**config.mk**
```make
export PLATFORM = ihp-sg13g2
export DESIGN_NAME = booth_r4_mult_seq
export DESIGN_NICKNAME = d
export VERILOG_FILES = /design/src/rtl/booth_pkg.sv /design/src/rtl/booth_r4_recoder.sv /design/src/rtl/booth_r4_mult_seq.sv
export SDC_FILE = /design/constraint.sdc
export NUM_CORES = 1
export LEC_CHECK = 0
export BUFFER_PORTS_ARGS = -buffer_cell sg13g2_buf_2
export CAP_MARGIN = 5
export CORE_MARGIN = 20
export CORE_UTILIZATION = 55
export CTS_BUF_LIST = sg13g2_buf_16
export CTS_CLUSTER_DIAMETER = 40
export DETAILED_ROUTE_END_ITERATION = 10
export GPL_TIMING_DRIVEN = 0
export PLACE_DENSITY = 0.73
export SLEW_MARGIN = 20
export SYNTH_ARGS = -nofsm -noshare
export SYNTH_HDL_FRONTEND = slang
export SYNTH_SLANG_ARGS = --single-unit
```
**constraint.sdc**
```tcl
create_clock -name clk -period 4.2 [get_ports clk]
set_input_delay 0.42 -clock clk [delete_from_list [all_inputs] [get_ports clk]]
set_output_delay 0.42 -clock clk [all_outputs]
set_load 0.005 [all_outputs]
```
**src/rtl/booth_pkg.sv**
```systemverilog
// booth_pkg: shared digit/state encodings and iteration count for the radix-4 Booth multiplier.
package booth_pkg;
    typedef enum logic {ST_IDLE, ST_RUN} state_t;
    // digit = {negate, magnitude}
    localparam logic [2:0] DIG_ZERO = 3'b000;
    localparam logic [2:0] DIG_P1   = 3'b001;
    localparam logic [2:0] DIG_P2   = 3'b010;
    localparam logic [2:0] DIG_M1   = 3'b101;
    localparam logic [2:0] DIG_M2   = 3'b110;
    function automatic int niter(input int width);
        return width / 2 + 1;
    endfunction
endpackage

```
**src/rtl/booth_r4_recoder.sv**
```systemverilog
// booth_r4_recoder: maps a {q1,q0,q-1} window to a Booth digit magnitude and sign.
module booth_r4_recoder
    import booth_pkg::*;
(
    input  logic [2:0] window,
    output logic [1:0] mag,
    output logic       neg
);
    logic [2:0] dig;
    always_comb begin
        case (window)
            3'b001, 3'b010: dig = DIG_P1;
            3'b011:         dig = DIG_P2;
            3'b100:         dig = DIG_M2;
            3'b101, 3'b110: dig = DIG_M1;
            default:        dig = DIG_ZERO;
        endcase
    end
    assign mag = dig[1:0];
    assign neg = dig[2];
endmodule

```
**src/rtl/booth_r4_mult_seq.sv**
```systemverilog
// booth_r4_mult_seq: sequential radix-4 Booth multiplier, one partial product per clock,
// signed/unsigned per operation, start/busy/done handshake with a held result.
module booth_r4_mult_seq
    import booth_pkg::*;
#(
    parameter int WIDTH = 8
) (
    input  logic                 clk,
    input  logic                 rst,
    input  logic                 start,
    input  logic                 signed_mode,
    input  logic [WIDTH-1:0]     a,
    input  logic [WIDTH-1:0]     b,
    output logic                 busy,
    output logic                 done,
    output logic [2*WIDTH-1:0]   prod
);
    localparam int NITER = niter(WIDTH);
    localparam int QW    = WIDTH + 2;
    localparam int AW    = WIDTH + 4;
    localparam int TW    = AW + QW + 1;
    localparam int CW    = $clog2(NITER);
    localparam logic [CW-1:0] LAST = CW'(NITER - 1);

    state_t               state;
    logic [QW-1:0]        m, q;
    logic                 q_1;
    logic signed [AW-1:0] acc;
    logic [CW-1:0]        cnt;
    logic [1:0]           mag;
    logic                 neg;
    logic signed [AW-1:0] m_ext, pp, acc_sum;
    logic signed [TW-1:0] sh;
    logic [QW-1:0]        a_ext, b_ext;

    booth_r4_recoder u_rec (.window({q[1:0], q_1}), .mag(mag), .neg(neg));

    always_comb begin
        a_ext   = signed_mode ? {{2{a[WIDTH-1]}}, a} : {2'b00, a};
        b_ext   = signed_mode ? {{2{b[WIDTH-1]}}, b} : {2'b00, b};
        m_ext   = {{2{m[QW-1]}}, m};
        pp      = mag == 2'd2 ? m_ext <<< 1 : mag == 2'd1 ? m_ext : '0;
        acc_sum = neg ? acc - pp : acc + pp;
        sh      = $signed({acc_sum, q, q_1}) >>> 2;
    end

    always_ff @(posedge clk) begin
        if (!rst) begin
            state <= ST_IDLE;
            busy  <= 1'b0;
            done  <= 1'b0;
            prod  <= '0;
            m     <= '0;
            q     <= '0;
            q_1   <= 1'b0;
            acc   <= '0;
            cnt   <= '0;
        end else begin
            done <= 1'b0;
            if (state == ST_IDLE) begin
                if (start) begin
                    m     <= a_ext;
                    q     <= b_ext;
                    q_1   <= 1'b0;
                    acc   <= '0;
                    cnt   <= '0;
                    busy  <= 1'b1;
                    state <= ST_RUN;
                end
            end else begin
                acc <= sh[TW-1 -: AW];
                q   <= sh[QW:1];
                q_1 <= sh[0];
                cnt <= cnt + 1'b1;
                // After the last shift the low 2*WIDTH bits of {acc,q} are the product
                if (cnt == LAST) begin
                    prod  <= sh[2*WIDTH:1];
                    done  <= 1'b1;
                    busy  <= 1'b0;
                    state <= ST_IDLE;
                end
            end
        end
    end
endmodule

```
==> metrics.csv, run 1 <==
stage;metric;value;unit
timing;total setup violations reported at the end of the flow;0;
power;part of the total power dissipated in combinational logic;17.3;%
critical_path;critical setup path kind;flop to flop;
global_route;gr usage total;9.264;%
floorplan;starting utilization of the core area;58.48;%
final_layout;fill cell total of the finished layout;554;
synthesis;library cell with the highest instance count after synthesis;nand2_1;
min_path;worst min-delay path category;flop to flop;
flow_run;number of maximum-capacitance violations;0;
routing;DR pass1 iterations;4;
timing;max-fanout violation count;0;
timing;worst hold slack;0.2923;ns
synthesis;Synth top cells by count;nand2_1, a21oi_1, dfrbpq_1;
critical_path;category of the worst setup path launch point;flop;
clock_tree;CTS-repair resized insts;0;
timing;actual slew at the worst max-slew pin;0.3131;ns
floorplan;core area;10970;sq um
timing;Slew Viols, Final;0;
status;result of the run;completed;
place;HPWL after DPL;11640;um
routing;via count normalized by instance count;6.167;
final_layout;register area;2498;sq um
timing;worst clock skew;0.003748;ns
timing;crit share post-route;64.95;%
synthesis;number of distinct library cells after synthesis;29;
clock_tree;number of sinks on the clock net;51;
place;count of port buffers added during placement;35;
final_layout;post-route cell area;7758;sq um
place;final weighted congestion in routability-driven placement;0.4913;
timing;Final TNS setup;0;ns
power;maximum ir drop on the vdd rail;1827;uV
synthesis;biggest area consumer among synthesized cells;dfrbpq_1;
final_layout;area used by multi-input combinational logic;3469;sq um
final_layout;layout cell share with drive strength beyond 1;7.934;%
min_path;Hold Crit Start;prod[6];
floorplan;area enclosed by the die boundary;21910;sq um
floorplan;DIE WIDTH;148.0;um
clock_tree;number of buffers added for setup after CTS;0;
floorplan;number of rows created at floorplan;27;
timing;shortest period the worst path allows;2.728;ns
global_route;wire length of the first global-routing pass;22890;um
routing;final wirelength;14650;um
global_route;pin count of the biggest net entering global routing;9;
critical_path;top fanout value on the critical path;8;
synthesis;top post-synthesis cells by area;dfrbpq_1, nand2_1, a21oi_1, o21ai_1, nor2_1;
global_route;vias in the first global route;3641;
routing;initial detailed-routing violation count;267;
power;static power due to leakage;240.2;nW
routing;total vias in the final route;3731;
timing;total count of hold-check failures in the final report;0;
global_route;total grt overflow;0;
power;clock share of power;32.9;%
final_layout;signed area change from the synthesized netlist to the final layout;20.89;%
clock_tree;clock tree from TritonCTS;built;
global_route;antenna violations before repair;0;
routing;WL/cell;24.21;um
synthesis;synthesized area;6418;sq um
clock_tree;master cell of the clock root buffer;buf_16;
synthesis;sequential share of the synthesized area;38.93;%
clock_tree;Clock H-tree levels;3;
routing;number of remaining DRC errors;0;
clock_tree;clock network latency to the later pin of the worst-skew pair;0.16;ns
critical_path;required time of the critical path;4.23;ns
clock_tree;number of buffers on the longest clock path;2;
place;Placement Cell Area;7323;sq um
power;proportion of power drawn by flip-flops and latches;49.9;%
floorplan;die span in y;148.0;um
synthesis;area fraction of the dominant cell type after synthesis;38.93;%
routing;count of antenna-violating nets left after detailed routing;0;
final_layout;Net count, final;622;
critical_path;signal arrival time at the worst endpoint;2.76;ns
clock_tree;number of CTS-inserted buffers;9;
synthesis;Main synth FF type;dfrbpq_1;
critical_path;start point of the critical path;q[1];
synthesis;synthesized instance count;475;
floorplan;tap cell count;0;
critical_path;Reg-to-Reg Start;q[1];
power;total power density per cell area;183.3;nW/um^2
power;fraction of power spent switching nets;22.04;%
synthesis;number of register bits inferred by synthesis;51;
critical_path;type of element capturing the critical path;flop;
synthesis;syn avg cell area;13.51;sq um
synthesis;synth warn;1;
timing;peak clock frequency supported by timing;366.6;MHz
clock_tree;cts-stage hold buffer count;0;
clock_tree;clock-pin slew reported for the worst setup and hold paths after clock tree synthesis;0.02;ns
final_layout;Antenna diodes;0;
floorplan;number of top-level pins;38;
timing;unrepaired setup endpoints after global routing;false;
power;internal power;0.001108;W
power;net switching power;0.0003133;W
timing;relative max-transition margin;87.51;%
[worst max-delay path, cell delays in order (launching register included)]
cell and delay (ns):
dfrbpq_1 0.16, buf_1 0.12, buf_2 0.11, buf_1 0.18, buf_2 0.15, buf_1 0.18
o21ai_1 0.12, nand3_1 0.10, nand4_1 0.16, a221oi_1 0.30, nor2_1 0.14, a221oi_1 0.30
o21ai_1 0.23, mux2_1 0.18, xnor2_1 0.10, o21ai_1 0.08
[state kept, by name (all words and copies together), names as in the netlist]
name   count
m          9
q         10
cnt        3
busy       1
q_1        1
state      1
done       1
prod      16
acc        9
[layout make-up]
class	count	share of cell area [%]
multi-input combinational	362	44.71
inverter	20	1.403
clock inverter	5	0.3508
tie	51	4.771
sequential	51	32.20
buffer	41	4.303
timing repair buffer	66	6.993
clock buffer	9	5.262
[per-layer routing]
layer / GRT usage, % / vias to the layer above / routed length [um]
Metal1: - / 1878 / -
Metal4: 0.2342 / 2 / 865
Metal3: 14.73 / 170 / 6587
Metal5: 0 / - / 15
Metal2: 23.14 / 1681 / 7180
[worst paths after layout]
kind	end	slack [ns]	cells after the start
setup reg to reg	acc[7]	1.47	15
setup / recovery	acc[7]	1.47	15
hold reg to reg	prod[6]	0.29	2
hold / removal	prod[6]	0.29	2
[cell families after synthesis]
logic type / count (synthesis) / share of synthesized area, %
other: 1 / 0.1131
AOI/OAI and AO/OA: 126 / 19.42
buffers and inverters: 61 / 6.899
xor gates and xnor gates: 20 / 4.524
and+or+nand+nor: 207 / 27.57
muxes: 9 / 2.545
DFF: 51 / 38.93
[cell usage in the layout, fill, tap and decap left out]
cell type,instances
a22oi_1,13
nand4_1,4
buf_1,68
and3_1,7
nor4_1,4
nand3_1,14
nor2b_1,6
xnor2_1,15
nor2_1,38
tiehi,51
xor2_1,5
a21o_1,7
nand3b_1,7
nor3_1,12
o21ai_1,38
mux2_1,9
inv_1,25
dfrbpq_1,51
or3_1,3
a21oi_1,58
or2_1,2
nand2b_1,12
a221oi_1,10
buf_16,9
and4_1,3
buf_2,37
and2_1,14
nand2_1,79
buf_8,2
or4_1,2
[power by group through the flow]
| stage | Clock [W] | Combinational [W] | Sequential (W) |
|---|---|---|---|
| 2_1_floorplan | 0 | 0.000181 | 0.000709 |
| 3_3_place_gp | 0 | 0.000225 | 0.000714 |
| 3_5_place_dp | 0 | 0.000238 | 0.000714 |
| 4_1_cts | 0.000474 | 0.000241 | 0.000709 |
| 5_1_grt | 0.000491 | 0.000269 | 0.000711 |
| 6_report | 0.000467 | 0.000245 | 0.000709 |
[per-stage QoR]
step | setup WS, ns | util, % | instances | total power [W]
floorplan | 2.134 | - | 525 | 0.0008900
global placement | 1.830 | 64.68 | 560 | 0.0009391
detailed placement | 1.567 | 66.73 | 591 | 0.0009526
CTS | 1.481 | 70.70 | 605 | 0.001423
global route | 1.196 | 70.70 | 605 | 0.001471
finish | 1.472 | 70.70 | 605 | 0.001422
(Power assumes the default switching activity.)
==> run 2: changes to the inputs <==
--- a/config.mk
+++ b/config.mk
@@ -8,12 +8,12 @@
 export BUFFER_PORTS_ARGS = -buffer_cell sg13g2_buf_2
 export CAP_MARGIN = 5
 export CORE_MARGIN = 20
-export CORE_UTILIZATION = 55
+export CORE_UTILIZATION = 54
 export CTS_BUF_LIST = sg13g2_buf_16
 export CTS_CLUSTER_DIAMETER = 40
 export DETAILED_ROUTE_END_ITERATION = 10
 export GPL_TIMING_DRIVEN = 0
-export PLACE_DENSITY = 0.73
+export PLACE_DENSITY = 0.75
 export SLEW_MARGIN = 20
 export SYNTH_ARGS = -nofsm -noshare
 export SYNTH_HDL_FRONTEND = slang
==> constraint.sdc (replaced) <==
create_clock -name clk -period 2.42 [get_ports clk]
set_input_delay 0.242 -clock clk [delete_from_list [all_inputs] [get_ports clk]]
set_output_delay 0.242 -clock clk [all_outputs]
set_load 0.005 [all_outputs]
==> run 2 against run 1 <==
  * Critical path depth up 1
  * First-iteration DRC count down 9.0%
  * Sequential power up 73%
  * Global-route usage about the same
==> metrics.csv, run 2 (synthesis results as in run 1) <==
stage;metric;value;unit
timing;crit share post-route;93.84;%
routing;Metal2 Routed Length;7593;um
floorplan;die span in y;149.0;um
clock_tree;number of sinks on the clock net;51;
timing;Slew Viols, Final;0;
timing;actual slew at the worst max-slew pin;0.2980;ns
global_route;total grt overflow;0;
global_route;wire length of the first global-routing pass;23390;um
routing;sum of Metal4 wire segment lengths after detailed routing;884;um
power;static power due to leakage;257.2;nW
place;final weighted congestion in routability-driven placement;0.4951;
routing;total vias in the final route;3775;
floorplan;DIE WIDTH;149.0;um
routing;count of antenna-violating nets left after detailed routing;0;
global_route;vias in the first global route;3664;
place;setup slack after placement;-0.2696;ns
final_layout;commonest non-fill, non-tap cells in the layout;nand2_1, buf_1, a21oi_1;
timing;peak clock frequency supported by timing;440.3;MHz
floorplan;number of rows created at floorplan;28;
global_route;antenna violations before repair;0;
flow_run;number of maximum-capacitance violations;0;
status;result of the run;completed;
final_layout;fill cell total of the finished layout;598;
floorplan;starting utilization of the core area;55.89;%
floorplan;core area;11480;sq um
critical_path;signal arrival time at the worst endpoint;2.29;ns
timing;worst clock skew;0.004115;ns
timing;total setup violations reported at the end of the flow;0;
clock_tree;clock tree from TritonCTS;built;
power;overall power of the completed layout;0.002502;W
critical_path;critical setup path kind;flop to flop;
power;maximum ir drop on the vdd rail;3372;uV
final_layout;signed area change from the synthesized netlist to the final layout;24.60;%
final_layout;Net count, final;638;
floorplan;number of top-level pins;38;
timing;max-fanout violation count;0;
final_layout;final core area utilization;69.64;%
clock_tree;clock-pin slew reported for the worst setup and hold paths after clock tree synthesis;0.03;ns
final_layout;Antenna diodes;0;
power;total power density per cell area;312.9;nW/um^2
clock_tree;number of CTS-inserted buffers;9;
clock_tree;master cell of the clock root buffer;buf_16;
final_layout;max FFs per register;16;
min_path;worst min-delay path category;input port to flop;
timing;post-route worst setup slack;0.1490;ns
routing;number of remaining DRC errors;0;
final_layout;layout cell share with drive strength beyond 1;10.63;%
critical_path;top fanout value on the critical path;8;
routing;initial detailed-routing violation count;243;
final_layout;largest registers;prod x16, q x10;
routing;via count normalized by instance count;6.079;
floorplan;area enclosed by the die boundary;22210;sq um
critical_path;required time of the critical path;2.44;ns
floorplan;tap cell count;0;
routing;DR pass1 iterations;4;
critical_path;category of the worst setup path launch point;flop;
clock_tree;number of buffers on the longest clock path;2;
routing;amount of wire on Metal3 after detailed routing;6330;um
place;count of port buffers added during placement;35;
clock_tree;clock network latency to the later pin of the worst-skew pair;0.16;ns
routing;final wirelength;14830;um
timing;shortest period the worst path allows;2.271;ns
routing;WL/cell;23.88;um
timing;total count of hold-check failures in the final report;0;
global_route;pin count of the biggest net entering global routing;9;
global_route;gr usage total;9.275;%
timing;Final TNS setup;0;ns
critical_path;type of element capturing the critical path;flop;
clock_tree;Clock H-tree levels;3;
clock_tree;cts-stage hold buffer count;0;
final_layout;most frequent standard cell in the layout excluding fill and tap cells;nand2_1;
final_layout;Biggest register;prod;
timing;relative max-transition margin;88.11;%
place;HPWL after DPL;11480;um
[run 2: changes by cell type in the layout (fill, tap and decap cells not counted), moves of 2 or more]
cell,before,now
buf_1,68,72
buf_2,37,42
buf_4,0,2
buf_8,2,7
inv_1,25,23
inv_2,0,2
[run 2: worst paths after layout]
path | slack (ns) | cells after the start | startpoint | to
setup / recovery | 0.15 | 16 | q[1] | acc[10]
hold / removal | 0.25 | 3 | a[6] | m[6]
setup reg to reg | 0.15 | 16 | q[1] | acc[10]
hold reg to reg | 0.30 | 2 | prod[6] | prod[6]
[run 2: timing repair]
item | in CTS | in global routing
endpoints found under the setup margin | 7 | 7
pin swaps | 4 | 17
gates resized for setup | 2 | 26
setup buffers | 7 | 12
[run 2: through the flow]
stage	hold slack [ns]	instance area [sq um]	cells
after CTS	0.2370	7816	612
after floorplan	0.2737	6780	525
final	0.2499	7996	621
after global routing	0.2359	7996	621
after detailed placement	0.2892	7323	591
after global placement	0.2813	7098	560
[run 2: worst max-delay path, stage by stage (launching register included)]
cell and delay [ns]:
dfrbpq_2 0.20, buf_2 0.10, buf_4 0.12, a21o_1 0.11
o21ai_1 0.05, o21ai_1 0.15, nand4_1 0.18, a221oi_1 0.24
buf_1 0.13, o21ai_1 0.08, a221oi_1 0.12, buf_2 0.13
o21ai_1 0.06, buf_2 0.10, o21ai_1 0.10, nand2b_1 0.08
a221oi_1 0.16
[run 2: layout make-up]
class | count | area, sq um | area share (%)
plain buffers | 38 | 321.1 | 4.016
clock buffers | 9 | 408.2 | 5.106
clock inverters | 5 | 27.22 | 0.3404
inverters | 20 | 112.5 | 1.407
multi-input cells | 362 | 3480 | 43.52
flip-flops and latches | 51 | 2500 | 31.27
tie cells | 51 | 370.1 | 4.629
repair buffers | 85 | 776.6 | 9.712
[run 2: metal layers]
layer   up-vias  global-route usage (%)  part of all wire (%)
Metal3      171                   14.43                    43
Metal2     1689                   23.47                    51
Metal1     1911                       -                     -
Metal4        4                  0.3381                   6.0
Metal5        -                       0                  0.15
[run 2: where the power goes]
group | switching, W | internal (W)
combinational | 0.000264 | 0.000197
clock | 0.000261 | 0.000547
sequential | 0.0000288 | 0.00120
total | 0.000554 | 0.00195
==> run 3: changes to the inputs <==
--- a/config.mk
+++ b/config.mk
@@ -8,12 +8,13 @@
 export BUFFER_PORTS_ARGS = -buffer_cell sg13g2_buf_2
 export CAP_MARGIN = 5
 export CORE_MARGIN = 20
-export CORE_UTILIZATION = 54
+export CORE_UTILIZATION = 39
 export CTS_BUF_LIST = sg13g2_buf_16
 export CTS_CLUSTER_DIAMETER = 40
 export DETAILED_ROUTE_END_ITERATION = 10
 export GPL_TIMING_DRIVEN = 0
-export PLACE_DENSITY = 0.75
+export PLACE_DENSITY = 0.56
+export SETUP_SLACK_MARGIN = 0.5
 export SLEW_MARGIN = 20
 export SYNTH_ARGS = -nofsm -noshare
 export SYNTH_HDL_FRONTEND = slang
==> run 3 against run 2 <==
  * Sequential share of layout area down 2.5 points
  * Worst setup slack lost 0.021 ns
  * Total power grew 3.6%
  * Critical path depth rose by 8
  * Critical path type unchanged
==> metrics.csv, run 3 (synthesis results as in run 1) <==
stage;metric;value;unit
global_route;pin count of the biggest net entering global routing;9;
floorplan;die span in y;168.3;um
power;total power density per cell area;297.9;nW/um^2
critical_path;top fanout value on the critical path;7;
timing;worst clock skew;0.005343;ns
timing;relative max-transition margin;85.96;%
final_layout;area used by multi-input combinational logic;3524;sq um
floorplan;area enclosed by the die boundary;28320;sq um
power;maximum ir drop on the vdd rail;7516;uV
final_layout;final standard cell count with taps included and fillers excluded;679;
min_path;Hold Crit Start;a[5];
place;instance count after placement with tap cells included;591;
clock_tree;clock tree from TritonCTS;built;
routing;Metal2 Routed Length;8051;um
power;static power due to leakage;496.2;nW
critical_path;critical setup path kind;flop to flop;
routing;Max Used Layer;Metal5;
final_layout;fill cell total of the finished layout;937;
floorplan;DIE WIDTH;168.3;um
timing;total setup violations reported at the end of the flow;0;
routing;DR pass1 iterations;5;
critical_path;cell depth of the worst flop-to-flop path;24;
global_route;vias in the first global route;3841;
timing;crit share post-route;94.73;%
status;result of the run;completed;
clock_tree;master cell of the clock root buffer;buf_16;
timing;actual slew at the worst max-slew pin;0.3522;ns
final_layout;commonest non-fill, non-tap cells in the layout;buf_1, nand2_1, a21oi_1;
final_layout;Biggest register;prod;
final_layout;layout cell share with drive strength beyond 1;13.11;%
floorplan;core area;15930;sq um
timing;peak clock frequency supported by timing;436.2;MHz
routing;count of antenna-violating nets left after detailed routing;0;
clock_tree;number of CTS-inserted buffers;9;
critical_path;Reg-to-Reg Start;q[1];
place;count of port buffers added during placement;35;
timing;post-route worst setup slack;0.1275;ns
power;overall power of the completed layout;0.002591;W
global_route;wire length of the first global-routing pass;25210;um
place;setup slack after placement;-0.2109;ns
timing;max-fanout violation count;0;
routing;number of remaining DRC errors;0;
floorplan;tap cell count;0;
routing;sum of Metal4 wire segment lengths after detailed routing;1175;um
clock_tree;Clock H-tree levels;3;
clock_tree;clock-pin slew reported for the worst setup and hold paths after clock tree synthesis;0.03;ns
clock_tree;clock network latency to the later pin of the worst-skew pair;0.17;ns
critical_path;signal arrival time at the worst endpoint;2.34;ns
min_path;endpoint of the worst hold path;m[5];
floorplan;number of top-level pins;38;
final_layout;register area;2500;sq um
critical_path;required time of the critical path;2.47;ns
final_layout;Net count, final;696;
final_layout;Antenna diodes;0;
clock_tree;cts-stage hold buffer count;0;
critical_path;setup slack on the worst flop-to-flop path;0.13;ns
final_layout;max FFs per register;16;
final_layout;largest registers;prod x16, q x10;
clock_tree;number of sinks on the clock net;51;
floorplan;starting utilization of the core area;40.29;%
critical_path;endpoint of the lowest-slack register-to-register path;acc[1];
timing;Final TNS setup;0;ns
critical_path;type of element capturing the critical path;flop;
routing;total vias in the final route;4007;
routing;amount of wire on Metal3 after detailed routing;7174;um
final_layout;signed area change from the synthesized netlist to the final layout;35.54;%
min_path;hold depth;3;
routing;WL/cell;24.17;um
critical_path;category of the worst setup path launch point;flop;
routing;final wirelength;16410;um
routing;via count normalized by instance count;5.901;
timing;unrepaired setup endpoints after global routing;true;
timing;Slew Viols, Final;0;
min_path;worst min-delay path category;input port to flop;
place;final weighted congestion in routability-driven placement;0.5022;
global_route;gr usage total;7.810;%
clock_tree;number of buffers on the longest clock path;2;
timing;shortest period the worst path allows;2.293;ns
timing;total count of hold-check failures in the final report;0;
floorplan;number of rows created at floorplan;33;
global_route;total grt overflow;0;
flow_run;number of maximum-capacitance violations;0;
place;HPWL after DPL;11800;um
global_route;antenna violations before repair;0;
routing;initial detailed-routing violation count;294;
final_layout;most frequent standard cell in the layout excluding fill and tap cells;buf_1;
## run 3: per-stage QoR
stage	util, %	hold WS, ns	area (sq um)
final	54.61	0.2446	8698
after CTS	52.86	0.2307	8419
after detailed placement	45.99	0.2899	7325
after floorplan	-	0.2737	6782
after global routing	54.61	0.2382	8698
after global placement	44.58	0.2840	7100
## run 3: report_power, final
part / internal [W] / switching (W) / total [W]
Sequential: 0.00120 / 0.0000286 / 0.00123
Combinational: 0.000251 / 0.000291 / 0.000542
Clock: 0.000547 / 0.000270 / 0.000817
## run 3: cell type report
class	count	area share (%)
Sequential cell	51	28.74
Buffer	41	5.820
Clock buffer	9	4.693
Clock inverter	5	0.3129
Inverter	20	1.293
Multi-Input combinational cell	362	40.51
Tie cell	51	4.255
Timing Repair Buffer	140	14.37
## run 3: critical path: stages, from the launching register on
cell      delay (ns)
dfrbpq_1        0.18
buf_8           0.08
buf_16          0.07
buf_16          0.07
buf_16          0.07
buf_16          0.07
o21ai_1         0.09
nand3_1         0.14
nand4_1         0.10
buf_1           0.09
buf_1           0.08
buf_1           0.07
buf_1           0.07
buf_1           0.08
buf_1           0.08
buf_1           0.06
buf_1           0.06
buf_1           0.06
buf_1           0.06
buf_1           0.07
buf_1           0.07
o21ai_1         0.06
xnor2_1         0.16
o21ai_1         0.13
and2_1          0.10
## run 3: how the worst max path moves through the flow
stage	from	to	slack (ns)
2_1_floorplan	q_1	acc[7]	0.40
3_3_place_gp	q_1	acc[7]	0.03
3_5_place_dp	q[1]	acc[7]	-0.21
4_1_cts	q[1]	acc[10]	0.26
5_1_grt	m[0]	acc[10]	0.005
6_report	q[1]	acc[1]	0.13
## run 3: routing by layer
layer / vias up / global-route usage (%)
Metal3: 198 / 12.13
Metal5: - / 0
Metal1: 2025 / -
Metal4: 4 / 0.5481
Metal2: 1780 / 19.51
## run 3: repair_timing
action	4_1_cts	5_1_grt
resized for setup	41	21
hold endpoints to repair	0	0
setup buffers	51	23
endpoints found under the setup margin	11	11
pin swaps	23	25
